File: config.mk
export PLATFORM = ihp-sg13g2
export DESIGN_NAME = mux_nway_rr
export DESIGN_NICKNAME = d
export VERILOG_FILES = /design/src/rtl/mux_nway_rr.sv
export SDC_FILE = /design/constraint.sdc
export NUM_CORES = 1
export LEC_CHECK = 0
export BUFFER_PORTS_ARGS = -buffer_cell sg13g2_buf_4
export CAP_MARGIN = 30
export CELL_PAD_IN_SITES_DETAIL_PLACEMENT = 1
export CELL_PAD_IN_SITES_GLOBAL_PLACEMENT = 1
export CORE_UTILIZATION = 30
export DETAILED_ROUTE_END_ITERATION = 12
export PLACE_DENSITY = 0.64
export SETUP_SLACK_MARGIN = 0.1
export SLEW_MARGIN = 5
export SYNTH_ARGS = -nofsm -noshare
export SYNTH_HDL_FRONTEND = slang
export SYNTH_SLANG_ARGS = --single-unit
File: constraint.sdc
create_clock -name clk -period 3 [get_ports clk]
set_clock_uncertainty 0.2 [all_clocks]
set_input_delay 0.45 -clock clk [delete_from_list [all_inputs] [get_ports clk]]
set_output_delay 0.45 -clock clk [all_outputs]
set_load 0.005 [all_outputs]
File: src/rtl/mux_nway_rr.sv
//==============================================================================
// Module   : mux_nway_rr
// Brief    : N-channel valid/ready mux with fixed-select or round-robin
//            arbitration feeding a one-entry registered output stage.
// Revision : 1.0
//==============================================================================
`default_nettype none

module mux_nway_rr #(
    parameter int WIDTH = 16,
    parameter int N     = 8,
    parameter int SELW  = 3
) (
    input  logic                 clk,
    input  logic                 reset,
    input  logic [N*WIDTH-1:0]   in_data,
    input  logic [N-1:0]         in_valid,
    output logic [N-1:0]         in_ready,
    input  logic                 mode,
    input  logic [SELW-1:0]      sel,
    output logic [WIDTH-1:0]     out_data,
    output logic [SELW-1:0]      out_chan,
    output logic                 out_valid,
    input  logic                 out_ready
);

    localparam logic [SELW-1:0] c_last_chan = SELW'(N - 1);

    logic [WIDTH-1:0] r_out_data;
    logic [SELW-1:0]  r_out_chan;
    logic             r_out_valid;
    logic [SELW-1:0]  r_ptr;

    logic [WIDTH-1:0] w_chan [N];
    logic [2*N-1:0]   w_rot;
    logic             w_rr_vld;
    logic [SELW-1:0]  w_rr_idx;
    int               w_sum;
    logic             w_cand_vld;
    logic [SELW-1:0]  w_cand_idx;
    logic             w_can_accept;
    logic             w_grant_en;
    logic             w_xfer;

    genvar k;
    generate
        for (k = 0; k < N; k++) begin : g_unpack
            assign w_chan[k] = in_data[k*WIDTH +: WIDTH];
        end
    endgenerate

    // Rotate valids so bit 0 is the channel at ptr; first set bit wins.
    always_comb begin
        w_rot    = {in_valid, in_valid} >> r_ptr;
        w_rr_vld = 1'b0;
        w_rr_idx = '0;
        w_sum    = 0;
        for (int i = 0; i < N; i++) begin
            if (!w_rr_vld && w_rot[i]) begin
                w_rr_vld = 1'b1;
                w_sum    = int'(r_ptr) + i;
                if (w_sum >= N) begin
                    w_sum = w_sum - N;
                end
                w_rr_idx = SELW'(w_sum);
            end
        end
    end

    always_comb begin
        w_cand_vld = 1'b0;
        w_cand_idx = '0;
        if (mode) begin
            w_cand_vld = w_rr_vld;
            w_cand_idx = w_rr_idx;
        end else if (int'(sel) < N) begin
            w_cand_vld = 1'b1;
            w_cand_idx = sel;
        end
    end

    assign w_can_accept = !r_out_valid || out_ready;
    assign w_grant_en   = w_cand_vld && w_can_accept && !reset;

    generate
        for (k = 0; k < N; k++) begin : g_ready
            assign in_ready[k] = w_grant_en && (w_cand_idx == SELW'(k));
        end
    endgenerate

    assign w_xfer = |(in_valid & in_ready);

    always_ff @(posedge clk) begin
        if (reset) begin
            r_out_data  <= '0;
            r_out_chan  <= '0;
            r_out_valid <= 1'b0;
            r_ptr       <= '0;
        end else begin
            if (w_xfer) begin
                r_out_data  <= w_chan[w_cand_idx];
                r_out_chan  <= w_cand_idx;
                r_out_valid <= 1'b1;
            end else if (out_ready) begin
                r_out_valid <= 1'b0;
            end
            if (w_xfer && mode) begin
                r_ptr <= (w_cand_idx == c_last_chan) ? '0 : w_cand_idx + 1'b1;
            end
        end
    end

    assign out_data  = r_out_data;
    assign out_chan  = r_out_chan;
    assign out_valid = r_out_valid;

endmodule

`default_nettype wire

==> summary.txt, run 1 <==
CTS
  • Clock Latency Late Sink: 0.14 ns
  • Hold_buf cts: 0
  • Clock Sinks: 23
  • CTS root buf: buf_8
  • Clock Pin Slew Worst Setup and Hold Paths: 0.03 ns
  • Clock Tree Buf Depth: 2
  • CTS tree: built
  • Cts bufs inserted: 5
  • H-tree Lvls: 2

STA
  • Max Slew Vio Count: 0
  • RSZ-0062 raised after global routing: true
  • Setup violators final: 0
  • Slew @ Worst Pin: 0.240 ns
  • Pins over their fanout limit: 0
  • Fin. Hold Viols: 0
  • Minimum clock period: 2.82 ns
  • Slew headroom: 0.904
  • Tcrit/Tclk final: 0.939
  • Max Clk Rate: 355 MHz
  • Setup ws final: 0.182 ns

Synth
  • Mean Syn Cell Area: 14.3 um2
  • Post-Syn Area: 6650 um2
  • Synth Flop Type: dfrbpq_1
  • Synth top area cells: mux2_1, dfrbpq_1, mux4_1
  • Largest area contributor in the netlist: mux2_1
  • Post-synthesis sequential area ratio: 0.169
  • Yosys warnings: 1
  • Post-synth cell types: 35
  • Mapped Cells: 464
  • Seq cells post-synth: 23
  • Top cell type's share of synthesized area: 0.248

Setup path
  • Critical Path RT: 2.82 ns
  • Critical path's top delay family: buffers and inverters
  • Worst Setup Path Type: in2reg
  • CP bufs+invs: 7
  • CP max stage delay: 0.20 ns
  • CP startpoint kind: primary input
  • Crit-path slowest cell: o21ai_1
  • Critical path, cell by cell: buf_4 -> buf_4 -> nor2b_1 -> a22oi_1 -> a221oi_1 -> buf_2 -> buf_1 -> buf_1 -> nor4_1 -> a21o_2 -> nand4_1 -> buf_1 -> mux2_1 -> mux2_1 -> o21ai_1 -> o21ai_1 -> buf_2 -> mux2_1
  • CP Capture Type: register
  • Worst-path fanout max: 8
  • CP arrival: 2.64 ns

Final layout
  • Area growth syn-to-layout: 50.2%
  • Fraction of layout instances using a drive strength above 1: 0.331
  • Antenna cells: 0
  • Final instance area: 9980 um2
  • Nets@finish: 873

Die
  • I/O Pins: 171
  • Die area: 33800 um2
  • Std-Cell Rows: 39
  • Die width: 184 um
  • Core area: 21900 um2
  • Initial Utilization: 0.304
  • Tapcell Cnt: 0
  • Die Ht: 184 um

Power
  • Max VDD drop: 4360 uV
  • Leakage: 749 nW
  • PD cells: 329 nW/um2

Routing
  • Metal3 wire length: 11100 um
  • Drt first pass iters: 4
  • Drt drc: 0
  • WL final: 23700 um
  • Vias/cell: 5.91
  • Via Count: 4306
  • DR WL Metal4: 338 um
  • Wire per inst: 32.5 um
  • Wl on Metal2: 12200 um
  • DRT antenna net count: 0
  • Initial drt markers: 171

GRT
  • Total track usage: 0.0913
  • Largest net degree at the start of global routing: 9
  • Vias in the first global route: 4790
  • First-pass GRT wire length: 34700 um
  • Total global routing overflow: 0
  • Initial antenna violation count: 0

Place
  • Placed inst area: 9530 um2
  • GPL Wtd Cong: 0.649
  • Placed wire-length estimate: 20800 um
  • Pre-CTS WS: -0.111 ns
  • IO Port Bufs: 170

Status
  • Outcome: finished, final reports clean

Hold path
  • Hold WC Path Type: reg2reg

Run
  • MaxCap Viol Count: 0
state kept, by name (all words and copies together) (netlist names):
signal     cells
out_chan       3
out_data      16
out_valid      1
r_ptr          3
worst register-to-register path, delay by kind of cell (launching register included):
family | cells | stage delay, ns
AOI/OAI and AO/OA | 5 | 0.72
buffers and inverters | 6 | 0.68
and+or+nand+nor | 3 | 0.45
muxes | 3 | 0.37
DFF | 1 | 0.22
what timing repair did:
item                       in CTS  in global routing
pin swaps                       4                 10
gates resized for setup        10                 25
setup buffers                   2                 19
setup endpoints to repair      27                 30
where the power goes:
part / internal [mW] / switching [mW]
combinational: 1.36 / 1.09
sequential: 0.583 / 0.0494
clock: 0.124 / 0.0768
cells by family after synthesis:
group | Yosys count | synth area share
simple gates | 210 | 0.290
other cells | 1 | 0.00109
flops | 23 | 0.169
xor+xnor | 3 | 0.00655
compound gates | 57 | 0.0895
mux | 108 | 0.343
buf+inv | 62 | 0.101
cell type report:
| type | instances | area [um2] |
|---|---|---|
| Clock buffer | 5 | 118 |
| Clock inverter | 1 | 5.44 |
| Fill cell | 1589 | 11900 |
| Inverter | 15 | 87.1 |
| Multi-Input combinational cell | 378 | 4960 |
| Sequential cell | 23 | 1130 |
| Tie cell | 23 | 167 |
| Timing Repair Buffer | 284 | 3520 |
placed cells by master (no fill, tap or decap), drive strengths merged:
master,count
buf,289
mux2,92
nor2,58
nor2b,31
o21ai,27
tiehi,23
dfrbpq,23
nor3,22
or3,21
nand2,20
mux4,16
inv,16
nor4,16
nand2b,13
or2,10
a21oi,9
a221oi,8
a22oi,8
and2,5
nand4,5
a21o,5
and4,4
xnor2,3
nand3b,2
and3,2
nand3,1
synthesized netlist by cell type, drive strengths merged, types with 10 or more instances:
master  number
buf         47
dfrbpq      23
inv         15
mux2        92
mux4        16
nand2       20
nand2b      13
nor2        58
nor2b       31
nor3        22
nor4        16
o21ai       27
or2         10
or3         21
metal layers:
metal	track usage	share of wire	vias up
Metal4	0	0.014	0
Metal5	0	0	-
Metal3	0.155	0.47	51
Metal1	-	-	2204
Metal2	0.216	0.52	2051
per-stage QoR:
step                setup TNS, ns  instances  power, mW   util  hold WS [ns]
CTS                             0        710       3.18  0.444         0.113
global route                    0        729       3.52  0.457         0.131
detailed placement         -0.425        702       2.94  0.436         0.104
floorplan                       0        486       2.21      -        0.0848
finish                          0        729       3.29  0.457         0.106
global placement           -0.116        702       2.91  0.436         0.103
path summary, 6_finish.rpt:
path,slack [ns],endpoint,from,depth (start not counted)
setup / recovery,0.18,r_ptr[1],in_valid[3],18
setup reg to reg,0.26,r_ptr[1],r_ptr[1],17
hold reg to reg,0.11,out_data[7],out_data[7],2
hold / removal,0.11,out_data[7],out_data[7],2
No activity file was read; power rests on OpenSTA's default activity.
==> run 2, diff against run 1 <==
- ABC_AREA: default -> 1
- PLACE_DENSITY: 0.64 -> 0.74
==> run 2 against run 1 <==
Total power shrank 31%; synthesized area shrank 27%; worst setup slack gained 0.042 ns; cell count shrank 7.3%; non-clock buffer count shrank 52; clock-buffer cell count is the same; final area shrank 21%; highest routed layer unchanged; largest power group unchanged; flip-flop and latch count is the same.
==> summary.txt, run 2 <==
Final layout
  • Final-layout fill cell count: 1219
  • FF/Latch Area: 1130 um2
  • Antenna cells: 0
  • Commonest non-fill, non-tap cell in the layout: buf_4
  • Max reg flops: 16
  • Multi-input combinational cell area: 3350 um2
  • Area growth syn-to-layout: 61.9%
  • Most frequent cells in the layout: buf_4, nand2_1, nand3_1
  • Fraction of layout instances using a drive strength above 1: 0.370
  • Nets@finish: 820

Status
  • Outcome: finished, final reports clean

Place
  • Placed wire-length estimate: 17500 um
  • IO Port Bufs: 170
  • GPL Wtd Cong: 0.652

Die
  • Tapcell Cnt: 0
  • Die width: 163 um
  • I/O Pins: 171
  • Initial Utilization: 0.307
  • Std-Cell Rows: 33
  • Die Ht: 163 um
  • Core area: 15900 um2
  • Die area: 26400 um2

STA
  • Max Slew Vio Count: 0
  • Minimum clock period: 2.78 ns
  • Fin. Hold Viols: 0
  • Slew headroom: 0.922
  • Slew @ Worst Pin: 0.196 ns
  • Tcrit/Tclk final: 0.925
  • Max Clk Rate: 360 MHz
  • RSZ-0062 raised after global routing: false
  • Pins over their fanout limit: 0
  • Post-route setup TNS: 0 ns
  • Setup violators final: 0

Synth
  • Synth top area cells: dfrbpq_1, nand2_1, nand3_1
  • Yosys warnings: 1
  • Post-synthesis sequential area ratio: 0.231
  • Post-synth cell types: 26
  • Most common cell in the synthesized netlist: nand2_1
  • Mapped Cells: 444
  • Post-Syn Area: 4880 um2
  • Largest area contributor in the netlist: dfrbpq_1
  • Synth Flop Type: dfrbpq_1
  • Mean Syn Cell Area: 11.0 um2
  • Commonest cells in the netlist: nand2_1, nand3_1, a21oi_1, nor2_1, a22oi_1
  • Top cell type's share of synthesized area: 0.231
  • Seq cells post-synth: 23

GRT
  • Metal2 Use GR: 0.263
  • Metal3 global-route usage: 0.163
  • Busiest grt layer: Metal2
  • Grt Metal4 use: 0.00278
  • Total track usage: 0.104
  • Largest net degree at the start of global routing: 9
  • Vias in the first global route: 4130
  • First-pass GRT wire length: 30100 um
  • Total global routing overflow: 0
  • Initial antenna violation count: 0

Hold path
  • Hold WC Path Type: reg2reg

CTS
  • Clock Latency Late Sink: 0.19 ns
  • Hold_buf cts: 0
  • Clock Tree Buf Depth: 2
  • CTS tree: built
  • Cts bufs inserted: 5
  • CTS root buf: buf_4
  • H-tree Lvls: 2
  • Clock Pin Slew Worst Setup and Hold Paths: 0.04 ns
  • Clock Sinks: 23

Routing
  • Via Count: 3717
  • Vias/cell: 5.50
  • WL final: 20100 um
  • Drt first pass iters: 4
  • Drt drc: 0
  • Wire per inst: 29.7 um
  • Initial drt markers: 229
  • DRT antenna net count: 0

Power
  • Final total power: 2.25 mW
  • Clk pwr share: 0.057
  • Comb power frac: 0.659
  • Sw Share: 0.420
  • PD cells: 285 nW/um2
  • Max VDD drop: 6030 uV
  • Switching pwr: 0.947 mW
  • Internal power: 1.31 mW
  • Leakage: 488 nW
  • Flop pwr share: 0.283

Setup path
  • CP startpoint kind: register
  • CP Capture Type: output pin
  • CP arrival: 2.13 ns
  • Worst Setup Path Type: reg2out
  • Critical Path RT: 2.35 ns
  • Worst-path fanout max: 7

Run
  • MaxCap Viol Count: 0
[run 2: cell types whose count changed after synthesis, sizes merged, moves of 13 or more]
cell,delta
a22oi,+23
nand2,+109
nor4,-16
nor2b,-19
nand3,+64
nor3,-14
o21ai,-13
mux4,-16
buf,-19
or3,-21
a21oi,+34
mux2,-92
[run 2: layer usage]
metal | up-vias | wire length (um)
Metal1 | 1965 | -
Metal2 | 1687 | 10700
Metal3 | 65 | 8810
Metal4 | 0 | 613
Metal5 | - | 0
[run 2: stage by stage]
stage	hold slack, ns	cell area (um2)	cells	utilization	setup WS, ns
after detailed placement	0.119	7530	654	0.475	0.0503
after global placement	0.119	7530	654	0.475	0.0996
after CTS	0.131	7640	662	0.481	0.123
after floorplan	0.0978	5040	466	-	0.585
after global routing	0.158	7890	676	0.498	0.0256
final	0.127	7890	676	0.498	0.224
[run 2: layout make-up]
cell class,instances,share of cell area
clock buffers,5,0.00919
clock inverters,1,0.000689
inverters,18,0.0152
multi-input cells,374,0.425
flip-flops and latches,23,0.143
tie cells,23,0.0211
repair buffers,232,0.386
[run 2: critical path, stage by stage, from the launching register on]
cell      delay [ns]
dfrbpq_2        0.23
inv_4           0.05
buf_4           0.09
nand2_1         0.05
nand3_1         0.14
nand3_1         0.08
nand2_1         0.07
nor2_2          0.08
nand3_1         0.14
nor3_2          0.15
nand3_1         0.15
buf_1           0.10
nor2_2          0.06
nor2_2          0.06
nor3_2          0.16
buf_1           0.13
and2_1          0.10
buf_4           0.09
[run 2: power groups by stage]
stage	Sequential, mW	Combinational [mW]	Clock (mW)
floorplan	0.622	0.846	0
global placement	0.642	1.35	0
detailed placement	0.645	1.37	0
CTS	0.640	1.39	0.132
global route	0.650	1.66	0.147
finish	0.639	1.49	0.129
[run 2: kinds of logic after synthesis]
family                    synth area share
and+or+nand+nor                      0.488
AOI/OAI and AO/OA                    0.176
buffers and inverters               0.0912
DFF                                  0.231
xor gates and xnor gates            0.0119
other                              0.00149
[run 2: final timing paths]
check | from | to | slack [ns] | cells past startpoint
max | r_ptr[0] | in_ready[6] | 0.22 | 17
min | out_chan[1] | out_chan[1] | 0.13 | 2
max reg2reg | r_ptr[0] | out_data[7] | 0.28 | 23
min reg2reg | out_chan[1] | out_chan[1] | 0.13 | 2
[run 2: what timing repair did]
action                     CTS  global route
resized for setup            4            39
hold endpoints to repair     0             0
setup endpoints to repair    8            31
pin swaps                    2            13
setup buffers                2            14
